$ cat src/rtl/mem_rq_arbiter_2to1.sv
// Purpose: round-robin share of one memory request/response port between two clients; an in-order owner FIFO routes responses back.
// Latency: a request accepted at edge N is on mem_rq in cycle N+1; responses pass through combinationally.
// Backpressure: requests are taken only with a free request slot and a credit (< OUTSTANDING in flight); mem_rs_ready follows the owning client.
module mem_rq_arbiter_2to1 #(
  parameter int ADDR_W      = 32,
  parameter int DATA_W      = 32,
  parameter int OUTSTANDING = 4,
  localparam int RQ_W       = ADDR_W + 1 + DATA_W
) (
  input  logic              CLK,
  input  logic              RST_N,
  input  logic              c0_rq_valid,
  input  logic [RQ_W-1:0]   c0_rq,
  output logic              c0_rq_ready,
  output logic              c0_rs_valid,
  output logic [DATA_W-1:0] c0_rs,
  input  logic              c0_rs_ready,
  input  logic              c1_rq_valid,
  input  logic [RQ_W-1:0]   c1_rq,
  output logic              c1_rq_ready,
  output logic              c1_rs_valid,
  output logic [DATA_W-1:0] c1_rs,
  input  logic              c1_rs_ready,
  output logic              mem_rq_valid,
  output logic [RQ_W-1:0]   mem_rq,
  input  logic              mem_rq_ready,
  input  logic              mem_rs_valid,
  input  logic [DATA_W-1:0] mem_rs,
  output logic              mem_rs_ready,
  output logic              err_unexp_rs
);

  localparam int PTR_W = (OUTSTANDING > 1) ? $clog2(OUTSTANDING) : 1;
  localparam int CNT_W = $clog2(OUTSTANDING) + 1;
  localparam logic [CNT_W-1:0] MAX_CNT = CNT_W'(OUTSTANDING);

  // Pointers wrap modulo OUTSTANDING so non-power-of-two depths work too.
  function automatic logic [PTR_W-1:0] ptr_inc(input logic [PTR_W-1:0] p);
    return (p == PTR_W'(OUTSTANDING - 1)) ? '0 : p + PTR_W'(1);
  endfunction

  logic [RQ_W-1:0]  rq_buf;
  logic             buf_valid;
  logic             prio;          // client that wins when both request
  logic             owner_q [OUTSTANDING];
  logic [PTR_W-1:0] wr_ptr;
  logic [PTR_W-1:0] rd_ptr;
  logic [CNT_W-1:0] cnt;           // in-flight count, includes the buffered request
  logic             err_q;

  logic can_take;
  logic any_valid;
  logic grant;
  logic accept;
  logic fifo_empty;
  logic head;
  logic rs_fire;
  logic pop;

  // Grant decision: a lone requester always wins, a tie goes to prio.
  always_comb begin
    can_take  = (!buf_valid || mem_rq_ready) && (cnt < MAX_CNT);
    any_valid = c0_rq_valid || c1_rq_valid;
    grant     = (c0_rq_valid && c1_rq_valid) ? prio : c1_rq_valid;
    accept    = can_take && any_valid;
  end

  assign c0_rq_ready  = accept && !grant;
  assign c1_rq_ready  = accept && grant;
  assign mem_rq_valid = buf_valid;
  assign mem_rq       = rq_buf;

  // Response routing uses the owner of the oldest in-flight request.
  assign fifo_empty   = (cnt == '0);
  assign head         = owner_q[rd_ptr];
  assign c0_rs_valid  = mem_rs_valid && !fifo_empty && !head;
  assign c1_rs_valid  = mem_rs_valid && !fifo_empty && head;
  assign c0_rs        = mem_rs;
  assign c1_rs        = mem_rs;
  // With nothing in flight, stray responses are swallowed rather than stalling memory.
  assign mem_rs_ready = fifo_empty ? 1'b1 : (head ? c1_rs_ready : c0_rs_ready);
  assign rs_fire      = mem_rs_valid && mem_rs_ready;
  assign pop          = rs_fire && !fifo_empty;
  assign err_unexp_rs = err_q;

  // Request stage: load on accept, empty when memory takes it; flip priority after every grant.
  always_ff @(posedge CLK) begin
    if (!RST_N) begin
      buf_valid <= 1'b0;
      rq_buf    <= '0;
      prio      <= 1'b0;
    end else begin
      if (accept) begin
        rq_buf    <= grant ? c1_rq : c0_rq;
        buf_valid <= 1'b1;
        prio      <= !grant;
      end else if (mem_rq_ready) begin
        buf_valid <= 1'b0;
      end
    end
  end

  // Owner FIFO: push the winner on accept, pop on a routed response handshake.
  always_ff @(posedge CLK) begin
    if (!RST_N) begin
      wr_ptr <= '0;
      rd_ptr <= '0;
      cnt    <= '0;
      for (int i = 0; i < OUTSTANDING; i++) begin
        owner_q[i] <= 1'b0;
      end
    end else begin
      if (accept) begin
        owner_q[wr_ptr] <= grant;
        wr_ptr          <= ptr_inc(wr_ptr);
      end
      if (pop) begin
        rd_ptr <= ptr_inc(rd_ptr);
      end
      if (accept && !pop) begin
        cnt <= cnt + CNT_W'(1);
      end else if (pop && !accept) begin
        cnt <= cnt - CNT_W'(1);
      end
    end
  end

  // Sticky flag for a response that arrives with nothing in flight.
  always_ff @(posedge CLK) begin
    if (!RST_N) begin
      err_q <= 1'b0;
    end else if (rs_fire && fifo_empty) begin
      err_q <= 1'b1;
    end
  end

endmodule

$ cat config.mk
export PLATFORM = asap7
export DESIGN_NAME = mem_rq_arbiter_2to1
export DESIGN_NICKNAME = d
export VERILOG_FILES = /design/src/rtl/mem_rq_arbiter_2to1.sv
export SDC_FILE = /design/constraint.sdc
export NUM_CORES = 1
export LEC_CHECK = 0
export ABC_AREA = 1
export BUFFER_PORTS_ARGS = -buffer_cell BUFx2_ASAP7_75t_R
export CAP_MARGIN = 20
export CORE_MARGIN = 3
export CORE_UTILIZATION = 41
export CORNER = TC
export CTS_CLUSTER_DIAMETER = 25
export DETAILED_ROUTE_END_ITERATION = 16
export PLACE_DENSITY_LB_ADDON = 0.3
export SLEW_MARGIN = 40
export SYNTH_ARGS = -nofsm -noshare
export SYNTH_HDL_FRONTEND = slang
export SYNTH_SLANG_ARGS = --single-unit
$ cat constraint.sdc
# times in ps, capacitances in fF
create_clock -name CLK -period 280 [get_ports CLK]
set_input_delay 0 -clock CLK [delete_from_list [all_inputs] [get_ports CLK]]
set_output_delay 0 -clock CLK [all_outputs]
set_load 2 [all_outputs]
# Yosys cells after proc, flatten, opt, wreduce, memory -nomap -nowiden
# Memory sizes are Yosys's and may differ from the RTL's. A register that Yosys moved wholly into a read port is not among the register bits.
# Cells that the tools add are included.
totals:
  ff_bits: 75
  mem_bits_rw: 4
  inputBits: 170
  output_inout_bits: 136
  wordCells: 59
  n_memories: 1
classes:
  add_sub_neg: 4
  n_lt_le_gt_ge: 1
  eq_ne: 2
  mux: 19
  reduce_logical: 25
mem_list:
  columns: ["name", "depth", "word_bits", "rd", "rd_ports_with_merged_regs", "wr", "line", "rtl"]
  rows:
  - ["owner_q", 4, 1, 1, 1, 4, "45", "logic owner_q [OUTSTANDING];"]
ops:
  columns: ["op", "count"]
  rows:
  - ["65-bit 2-to-1 mux", 1]
  - ["1-bit logical AND", 13]
  - ["1-bit 2-to-1 mux", 11]
  - ["2-bit 2-to-1 mux", 5]
  - ["1-bit logical NOT", 6]
  - ["3-bit 2-to-1 mux", 2]
  - ["2-bit by 1-bit adder with 2-bit output (second input constant)", 2]
  - ["2-bit == test (second input constant)", 2]
  - ["2-bit nonzero test", 2]
  - ["3-bit by 1-bit adder with 3-bit output (second input constant)", 1]
  - ["3-bit logical NOT", 1]
  - ["3-bit < comparator (second input constant)", 1]
  - ["3-bit by 1-bit subtractor with 3-bit output (second input constant)", 1]
  - ["1-bit logical OR", 2]
  - ["1-bit OR reduction", 1]

# Logic depth before layout (Yosys ltp)
# Gate-level depths: netlist (run 1).
depth:
  ltp_word: 9
  mapped_depth: 12
  mapped_depth_nobuf: 11

# Least setup slack after synthesis (run 1)
# Ideal clock, no wire load.
synth_timing:
  path_type: "flip-flop to flip-flop"
  start: "register with a tool-made name"
  end: "register cnt[2]"
  setup_time_ps: 20.3
  arrival_ps: 252.2
  required_ps: 259.7
  path_slack_ps: 7.5
  stages_incl_launch_ff: 12
  n_path_buf: 1
  synth_period_minus_slack_ps: 272.5
  cell_sequence: "DFFHQNx1 BUFx6f OR2x2 AOI21x1 OAI21x1 NAND2x1 OAI21x1 FAx1 INVx1 AOI21x1 OAI21x1 NOR2x2"
synth_rtl:
  columns: ["item", "line", "rtl"]
  rows:
  - ["end signal, assigned", "121", "cnt <= cnt + CNT_W'(1);"]
  - ["end signal, assigned", "123", "cnt <= cnt - CNT_W'(1);"]
  - ["end, declared", "48", "logic [CNT_W-1:0] cnt;"]

# Final worst setup path (run 1)
layout_timing:
  start: "register buf_valid, in the netlist mem_rq_valid"
  end: "register rq_buf[37], in the netlist mem_rq[37]"
layout_between:
  elab_chain_cells: 4
layout_lines:
  columns: ["item", "line", "rtl"]
  rows:
  - ["start, declared", "43", "logic buf_valid;"]
  - ["start signal, assigned", "89", "buf_valid <= 1'b0;"]
  - ["start signal, assigned", "95", "buf_valid <= 1'b1;"]
  - ["start signal, assigned", "98", "buf_valid <= 1'b0;"]
  - ["1-bit logical NOT", "62", "can_take = (!buf_valid || mem_rq_ready) && (cnt < MAX_CNT);"]
  - ["1-bit logical OR", "62", null]
  - ["1-bit logical AND", "62", null]
  - ["1-bit logical AND", "65", "accept = can_take && any_valid;"]
  - ["end signal, assigned", "94", "rq_buf <= grant ? c1_rq : c0_rq;"]
  - ["end, declared", "42", "logic [RQ_W-1:0] rq_buf;"]
# No other way between the ends.
# A chain may end at the register's enable or synchronous reset.

==> results of run 1 <==
## area by class of cell
cell class,instances,area share (%)
inverter,87,3.96
sequential,81,24.1
multi-input combinational,268,28.9
tap,88,2.62
clock buffer,14,1.91
timing repair buffer,491,38.3
clock inverter,2,0.179
## state kept, by name (all words and copies together), names as in the netlist, named ones only
name / cells
cnt: 3
err_unexp_rs: 1
mem_rq: 65
mem_rq_valid: 1
owner_q: 4
prio: 1
rd_ptr: 2
wr_ptr: 2
## kinds of logic (layout without fill, tap and decap cells)
family                   after synthesis  in the layout
AO/OA/AOI/OAI                        113            113
XOR/XNOR                               1              1
adder cells (fa/ha/maj)                1              1
buffers and inverters                181            594
flip-flops                            81             81
AND/OR/NAND/NOR                      153            153
## per-layer routing
metal,track usage (%),vias up
M5,5.29,33
M2,11.7,3123
M4,7.08,194
M6,0.178,0
M7,0,-
M3,12.7,505
M1,-,2464
## power by group through the flow
| stage | combinational (mW) | sequential (mW) | clock (mW) |
|---|---|---|---|
| floorplan | 0.488 | 0.523 | 0 |
| global placement | 0.623 | 0.526 | 0 |
| detailed placement | 0.627 | 0.527 | 0 |
| CTS | 0.741 | 0.513 | 0.252 |
| global route | 0.870 | 0.517 | 0.261 |
| finish | 0.831 | 0.513 | 0.249 |
## worst min-delay path by stage
| stage | start | endpoint | slack [ps] | depth (start not counted) |
|---|---|---|---|---|
| final | mem_rs[7] | c0_rs[7] | 0.06 | 0 |
| after CTS | c1_rq[29] | mem_rq[29] | -28 | 3 |
| after floorplan | mem_rs[0] | c0_rs[0] | 17 | 1 |
| after detailed placement | mem_rs[22] | c0_rs[22] | 0.06 | 0 |
| after global placement | mem_rs[22] | c0_rs[22] | 0.06 | 0 |
| after global routing | mem_rs[3] | c1_rs[3] | 0.07 | 0 |
## cells in the mapped netlist (2+ instances only)
master | n | area [µm²]
INVx2 | 3 | 0.175
NOR2x1 | 54 | 4.72
NAND2x1 | 11 | 0.962
AND2x2 | 71 | 6.21
OR3x1 | 4 | 0.350
DFFHQNx1 | 81 | 23.6
AND3x1 | 7 | 0.612
INVx1 | 84 | 3.67
AOI21x1 | 5 | 0.583
AO221x1 | 44 | 6.42
NOR2x2 | 2 | 0.292
BUFx3 | 6 | 0.525
OAI21x1 | 13 | 1.52
AO22x1 | 21 | 2.76
OA21x2 | 5 | 0.510
AO21x1 | 25 | 2.19
BUFx2 | 86 | 6.27
## worst max-delay path, stage by stage (launching register included)
cell and delay, ps:
DFFHQNx1 60, NOR2x1 27, NOR3x2 29, AND2x4 31, BUFx12f 22, AO22x1 33, AO21x1 24, BUFx2 20
AND2x2 18
## stage by stage
| stage | setup WS, ps | instance area, µm² | utilization, % |
|---|---|---|---|
| global route | -9.12 | 97.9 | 66.9 |
| detailed placement | 2.98 | 75.3 | 51.5 |
| global placement | 9.97 | 75.3 | 51.5 |
| CTS | 3.89 | 89.2 | 61.0 |
| finish | 3.70 | 97.9 | 66.9 |
| floorplan | 7.54 | 62.6 | - |
## placed cells by master (no fill, tap or decap), types with 9 or more instances in the layout
cell type	count
NAND2x1	11
BUFx3	15
NOR2x1	54
BUFx6f	9
BUFx4	9
INVx1	82
BUFx2	462
DFFHQNx1	81
AND2x2	69
AO22x1	14
AO221x1	44
OAI21x1	13
AO21x1	25
## timing repair
item / 4_1_cts / 5_1_grt
setup endpoints to repair: 2 / 39
pin swaps: 1 / 13
hold buffers: 158 / 97
cloned: 0 / 1
hold endpoints to repair: 73 / 42
resized for setup: 0 / 35
setup buffers: 3 / 5
==> flow_summary.json, run 1 <==
{
  "r2r_start": "mem_rq_valid",
  "dieArea_um2": 337,
  "grt_max_degree": 47,
  "initial_core_util_pct": 42.8,
  "clockBufferDepth": 2,
  "synth_comb_area_leader": "compound AO/OA/AOI/OAI gates",
  "route.m3.wl_um": 1020,
  "cp-start-kind": "flip-flop",
  "synth-simple-area-share_pct": 22.0,
  "maxCapViolCount": 0,
  "grt_pass1_wl_um": 3110,
  "grt_pass1_vias": 5731,
  "die_h_um": 18.4,
  "slew_violations": 0,
  "regArea_um2": 23.6,
  "syn_area_um2": 62.6,
  "wl_m4_um": 406,
  "final_cells": 1031,
  "synthFlopType": "DFFHQNx1",
  "multi_input_area_um2": 28.3,
  "worst_clock_skew_ps": 3.63,
  "endpoint": "mem_rq[37]",
  "synth_adder_area_share_pct": 0.326,
  "dp_cells": 751,
  "grt_setup_unrepaired": "true",
  "setup_viol": 0,
  "holdWs_ps": 0.0606,
  "outcome": "finished clean",
  "num_vias": 6319,
  "fin_setup_tns_ps": 0,
  "synth_compound_area_share_pct": 22.3,
  "sw_frac_of_total_pct": 34.1,
  "critPathKind": "reg2reg",
  "nets": 1109,
  "wl_per_cell_um": 2.26,
  "numCtsBuffers": 9,
  "dp_hpwl_um": 1580,
  "pwr-share-clk_pct": 15.6,
  "top_layer_used": "M6",
  "max-vdd-ir-drop_mv": 4.60,
  "drive_gt1_share_pct": 63.6,
  "syn_nets": 701,
  "power_mw": 1.59,
  "clock-root-buffer": "BUFx4",
  "finalHoldViolCount": 0,
  "path_clk_slew_ps": 25,
  "power.switching_mw": 0.543,
  "tightest_slew_ps": 116,
  "pin_count": 306,
  "leakage_nw": 88.6,
  "synthXorXnorAreaFrac_pct": 0.256,
  "worst-path-max-fanout": 34,
  "cts_tree": "built",
  "worstReg2RegEnd": "mem_rq[37]",
  "synth_seq_area_share_pct": 37.7,
  "synth_warnings": 1,
  "core_um2": 146,
  "initialDrtViolationCount": 236,
  "crit_start": "mem_rq_valid",
  "place.gp.congestion": 0.539,
  "fmax_mhz": 3620,
  "synth_cell_type_count": 25,
  "cts.htree.levels": 3,
  "hp-class": "in2out",
  "reg2regPathDepth": 8,
  "p_int_mw": 1.05,
  "wirelength_m2_um": 665,
  "async_flop_share_pct": 0,
  "drt_wl_total_um": 2330,
  "num-fill-cells": 651,
  "die_x_um": 18.4,
  "power_frac_seq_pct": 32.2,
  "antenna_left": 0,
  "finalCritPeriodShare_pct": 98.7,
  "combPwrFrac_pct": 52.2,
  "rows": 44,
  "crit_required_ps": 340,
  "dr.pass1.iters": 4,
  "clock-sinks": 81,
  "postSynthAreaPerCell_um2": 0.118,
  "antenna_cells": 0,
  "syn2layout_area_growth_pct": 56.4,
  "crit_arrival_ps": 336,
  "port_buffers": 209,
  "ys_ff_latch": 81,
  "relSlewSlack_pct": 63.9,
  "gr-total-overflow": 0,
  "grt_usage_pct": 7.36,
  "power_density_mw_per_mm2": 16300,
  "via_per_inst": 6.13,
  "rrSetupSlack_ps": 4,
  "clock_latency_ps": 63,
  "syn_inst": 530,
  "period_minus_slack_ps": 276,
  "drcViolationCount": 0,
  "endpoint_kind": "flip-flop"
}
Power figures use the tool's default switching activity.
==> inputs of run 2 (changes only) <==
--- a/config.mk
+++ b/config.mk
@@ -8,7 +8,7 @@
 export ABC_AREA = 1
 export BUFFER_PORTS_ARGS = -buffer_cell BUFx2_ASAP7_75t_R
 export CAP_MARGIN = 20
-export CORE_MARGIN = 3
+export CORE_MARGIN = 1.2
 export CORE_UTILIZATION = 41
 export CORNER = TC
 export CTS_CLUSTER_DIAMETER = 25
==> run 2 against run 1 <==
Against the previous run:
- critical path type unchanged
- the flow now finishes with violations (negative hold slack, negative setup slack)
- clock power is essentially flat
- cell count decreased by 1.2%
- largest cell class unchanged
- critical endpoint is now mem_rq[44]
- fmax down 2.0%
- global-route usage rose by 2.3 points
- non-clock buffer count shrank 13
- clock skew grew 0.90 ps
- first-iteration DRC count down 31%
==> flow_summary.json, run 2 (same netlist as run 1, synthesis figures left out) <==
{
  "busiest_layer": "M3",
  "grt_setup_unrepaired": "true",
  "route.m3.wl_um": 864,
  "drt_wl_total_um": 1840,
  "crit_arrival_ps": 344,
  "tightest_slew_ps": 107,
  "rrSetupSlack_ps": -2,
  "holdWs_ps": -0.0265,
  "dr.pass1.iters": 6,
  "finalHoldViolCount": 1,
  "cp-start-kind": "flip-flop",
  "crit_required_ps": 342,
  "pin_count": 306,
  "initial_core_util_pct": 41.9,
  "reg2regPathDepth": 8,
  "clockBufferDepth": 2,
  "dp_hpwl_um": 1160,
  "final.setup.worst_slack_ps": -2.04,
  "path_clk_slew_ps": 24,
  "num_vias": 6118,
  "die_h_um": 14.8,
  "period_minus_slack_ps": 282,
  "syn2layout_area_growth_pct": 53.7,
  "violations": "negative hold slack, negative setup slack",
  "numCtsBuffers": 9,
  "via_per_inst": 6.00,
  "wl_m4_um": 249,
  "wirelength_m2_um": 570,
  "setup_viol": 4,
  "clock_latency_ps": 64,
  "crit_start": "mem_rq_valid",
  "antenna_left": 0,
  "dp_cells": 751,
  "relSlewSlack_pct": 66.4,
  "drive_gt1_share_pct": 62.2,
  "worstReg2RegEnd": "mem_rq[44]",
  "nets": 1096,
  "power_frac_seq_pct": 32.5,
  "combPwrFrac_pct": 51.6,
  "endpoint_kind": "flip-flop",
  "place.gp.congestion": 0.558,
  "cts_tree": "built",
  "final_common_cell": "BUFx2",
  "gr-total-overflow": 0,
  "grt_pass1_wl_um": 2670,
  "maxCapViolCount": 0,
  "grt_usage_pct": 9.63,
  "clock-root-buffer": "BUFx4",
  "grtUsagem2_pct": 18.0,
  "worst_clock_skew_ps": 4.52,
  "fin_area_um2": 96.2,
  "worst-path-max-fanout": 43,
  "power.switching_mw": 0.524,
  "fmax_mhz": 3550,
  "finalCritPeriodShare_pct": 101,
  "sw_frac_of_total_pct": 33.2,
  "postPlaceCellArea_um2": 75.2,
  "cts.htree.levels": 3,
  "endpoint": "mem_rq[44]",
  "final_cell_mix": "BUFx2, INVx1, DFFHQNx1",
  "power_mw": 1.58,
  "critPathKind": "reg2reg",
  "clock-sinks": 81,
  "power_density_mw_per_mm2": 16400,
  "dieArea_um2": 218,
  "grt_pass1_vias": 5895,
  "leakage_nw": 87.1,
  "wl_per_cell_um": 1.80,
  "rows": 45,
  "pwr-share-clk_pct": 15.9,
  "place_ws_ps": 4.93,
  "largest_reg_flops": 65,
  "grt_use_m3_pct": 18.7,
  "final_cells": 1019,
  "max-vdd-ir-drop_mv": 3.67,
  "grt_max_degree": 47,
  "initialDrtViolationCount": 162,
  "drcViolationCount": 0,
  "outcome": "finished with violations",
  "core_um2": 150,
  "hp-class": "in2reg",
  "slew_violations": 0,
  "r2r_start": "mem_rq_valid",
  "p_int_mw": 1.05,
  "grt.m4_usage_pct": 4.98,
  "port_buffers": 209,
  "antenna_cells": 0,
  "die_x_um": 14.8
}
[run 2: changes by cell type in the layout (fill, tap and decap cells not counted), sizes merged]
cell / change
INV: -2
BUF: -12
[run 2: power groups by stage]
stage          clock, mW  sequential (mW)  combinational [mW]
3_5_place_dp           0            0.527               0.620
3_3_place_gp           0            0.527               0.614
5_1_grt            0.263            0.517               0.853
2_1_floorplan          0            0.523               0.488
6_report           0.250            0.513               0.813
4_1_cts            0.253            0.512               0.730
[run 2: per-stage QoR]
| step | utilization (%) | setup TNS, ps | hold slack, ps |
|---|---|---|---|
| 2_1_floorplan | - | 0 | 16.7 |
| 5_1_grt | 64.3 | -8.04 | 0.0712 |
| 3_3_place_gp | 50.2 | 0 | 0.0597 |
| 6_report | 64.3 | -4.83 | -0.0265 |
| 3_5_place_dp | 50.2 | 0 | 0.0597 |
| 4_1_cts | 59.4 | 0 | -27.7 |
[run 2: cell type report]
type,count,area (µm²)
timing repair buffer,478,35.9
multi-input combinational,268,28.2
sequential,81,23.6
tap,90,2.62
fill,708,53.4
clock buffer,15,2.03
inverter,87,3.86
[run 2: repair_timing]
action / CTS / global route
pin swaps: 1 / 5
endpoints found under the setup margin: 1 / 43
hold buffers: 156 / 93
endpoints found under the hold margin: 75 / 29
gates resized for setup: 1 / 13
setup buffers: 3 / 1
[run 2: how the worst min path moves through the flow]
stage	slack (ps)	cells after the start	endpoint	from
6_report	-0.03	6	rd_ptr[0]	c0_rs_ready
4_1_cts	-28	3	mem_rq[47]	c1_rq[47]
2_1_floorplan	17	1	c0_rs[0]	mem_rs[0]
5_1_grt	0.07	0	c1_rs[17]	mem_rs[17]
3_3_place_gp	0.06	0	c0_rs[12]	mem_rs[12]
3_5_place_dp	0.06	0	c0_rs[12]	mem_rs[12]
[run 2: worst max-delay path, cell delays in order, from the launching register on]
cell      delay (ps)
DFFHQNx1          59
NOR2x1            26
NOR3x2            26
AND2x4            29
BUFx12f           21
AO221x1           43
BUFx2             20
AND2x2            18
BUFx2             19
[run 2: metal layers]
metal / vias to the layer above / part of all wire [%]
M2: 2990 / 31
M1: 2437 / -
M5: 45 / 7.8
M4: 185 / 14
M6: 0 / 0.38
M7: - / 0
M3: 461 / 47
==> inputs of run 3 (changes only) <==
--- a/config.mk
+++ b/config.mk
@@ -8,6 +8,7 @@
 export ABC_AREA = 1
 export BUFFER_PORTS_ARGS = -buffer_cell BUFx2_ASAP7_75t_R
 export CAP_MARGIN = 20
+export CORE_ASPECT_RATIO = 0.7
 export CORE_MARGIN = 1.2
 export CORE_UTILIZATION = 41
 export CORNER = TC
==> run 3 against run 2 <==
Against the previous run:
- the run still ends with negative hold slack, negative setup slack unresolved
- non-clock buffer count is 9 higher
- via count rose by 2.7%
- combinational power about the same
- clock skew fell by 0.55 ps
- die area rose by 0.43%
- worst setup slack lost 1.3 ps
- worst hold slack got worse by 0.78 ps
- first-iteration DRC count shrank 14%
==> flow_summary.json, run 3 (same netlist as run 1, synthesis figures left out) <==
{
  "fin_area_um2": 96.8,
  "regArea_um2": 23.6,
  "slew_violations": 0,
  "p_int_mw": 1.03,
  "grt_pass1_vias": 5724,
  "finalCritPeriodShare_pct": 101,
  "clock_latency_ps": 63,
  "initial_core_util_pct": 42.7,
  "power_density_mw_per_mm2": 16100,
  "setup_viol": 1,
  "numCtsBuffers": 9,
  "power_frac_seq_pct": 32.9,
  "r2r_start": "mem_rq_valid",
  "reg2regPathDepth": 8,
  "crit_required_ps": 280,
  "violations": "negative hold slack, negative setup slack",
  "cts_tree": "built",
  "maxCapViolCount": 0,
  "die_x_um": 17.2,
  "syn2layout_area_growth_pct": 54.6,
  "utilization_pct": 66.0,
  "gr-total-overflow": 0,
  "fmax_mhz": 3530,
  "place.gp.congestion": 0.563,
  "rrSetupSlack_ps": 2,
  "fin_setup_tns_ps": -3.33,
  "dp_cells": 739,
  "initialDrtViolationCount": 139,
  "grt_setup_unrepaired": "true",
  "num_vias": 6281,
  "grt_usage_pct": 9.66,
  "worst_clock_skew_ps": 3.97,
  "leakage_nw": 87.3,
  "worstReg2RegEnd": "mem_rq[15]",
  "dp_hpwl_um": 1230,
  "drive_gt1_share_pct": 62.9,
  "grt_max_degree": 44,
  "dieArea_um2": 219,
  "crit_start": "mem_rq_valid",
  "cp-start-kind": "flip-flop",
  "die_h_um": 12.7,
  "drcViolationCount": 0,
  "cts.htree.levels": 3,
  "clockBufferDepth": 2,
  "endpoint_kind": "output port",
  "largest_reg_flops": 65,
  "port_buffers": 209,
  "postPlaceCellArea_um2": 75.2,
  "whs_path_depth": 5,
  "nets": 1105,
  "multi_input_area_um2": 28.3,
  "relSlewSlack_pct": 73.8,
  "path_clk_slew_ps": 24,
  "clock-sinks": 81,
  "dr.pass1.iters": 5,
  "pwr-share-clk_pct": 15.1,
  "period_minus_slack_ps": 283,
  "outcome": "finished with violations",
  "sw_frac_of_total_pct": 34.2,
  "antenna_cells": 0,
  "rows": 37,
  "final_common_cell": "BUFx2",
  "min_from": "c0_rs_ready",
  "pin_count": 306,
  "worst-path-max-fanout": 28,
  "core_um2": 147,
  "clock-root-buffer": "BUFx4",
  "place_ws_ps": 4.28,
  "hp-class": "in2reg",
  "finalHoldViolCount": 1,
  "holdWs_ps": -0.808,
  "drt_wl_total_um": 1960,
  "power.switching_mw": 0.534,
  "final.setup.worst_slack_ps": -3.33,
  "critPathKind": "reg2out",
  "power_mw": 1.56,
  "num-fill-cells": 659,
  "grt_pass1_wl_um": 2760,
  "via_per_inst": 6.21,
  "max-vdd-ir-drop_mv": 4.92,
  "combPwrFrac_pct": 52.0,
  "crit_arrival_ps": 283,
  "final_cell_mix": "BUFx2, INVx1, DFFHQNx1",
  "final_cells": 1012,
  "antenna_left": 0,
  "min_to": "rd_ptr[0]",
  "wl_per_cell_um": 1.94,
  "tightest_slew_ps": 83.8
}
==> run 3: area by class of cell <==
class	instances	share of cell area, %
flip-flops and latches	81	24.4
clock inverters	3	0.256
clock buffers	12	1.69
repair buffers	487	38.2
well taps	74	2.23
multi-input cells	268	29.2
inverters	87	3.99
==> run 3: worst max-delay path by stage <==
stage / to / slack [ps] / depth (start not counted)
after CTS: mem_rq[15] / 4 / 8
after global routing: c1_rq_ready / -14 / 5
after detailed placement: cnt[2] / 4 / 11
after floorplan: cnt[2] / 8 / 11
final: c1_rq_ready / -3 / 5
after global placement: cnt[2] / 11 / 11
==> run 3: repair_timing <==
action,4_1_cts,5_1_grt
endpoints found under the hold margin,73,59
setup buffers,0,7
hold buffers,154,97
endpoints found under the setup margin,1,18
pin swaps,0,10
gates resized for setup,2,14
==> run 3: critical path, stage by stage (launching register included) <==
cell	delay, ps
DFFHQNx1	60
NOR2x1	26
NOR3x2	31
AND2x4	35
BUFx12f	21
BUFx3	31
==> run 3: power groups by stage <==
stage | logic (mW) | clock network [mW] | registers [mW]
global route | 0.848 | 0.250 | 0.518
floorplan | 0.488 | 0 | 0.523
finish | 0.813 | 0.235 | 0.514
global placement | 0.630 | 0 | 0.527
CTS | 0.734 | 0.239 | 0.513
detailed placement | 0.635 | 0 | 0.527
==> run 3: layer usage <==
| metal | global-route usage, % | wire [µm] | vias up |
|---|---|---|---|
| M7 | 0 | 0 | - |
| M6 | 0.692 | 13 | 0 |
| M5 | 3.94 | 116 | 45 |
| M4 | 5.16 | 260 | 160 |
| M3 | 17.8 | 897 | 507 |
| M2 | 20.2 | 672 | 3113 |
| M1 | - | - | 2456 |
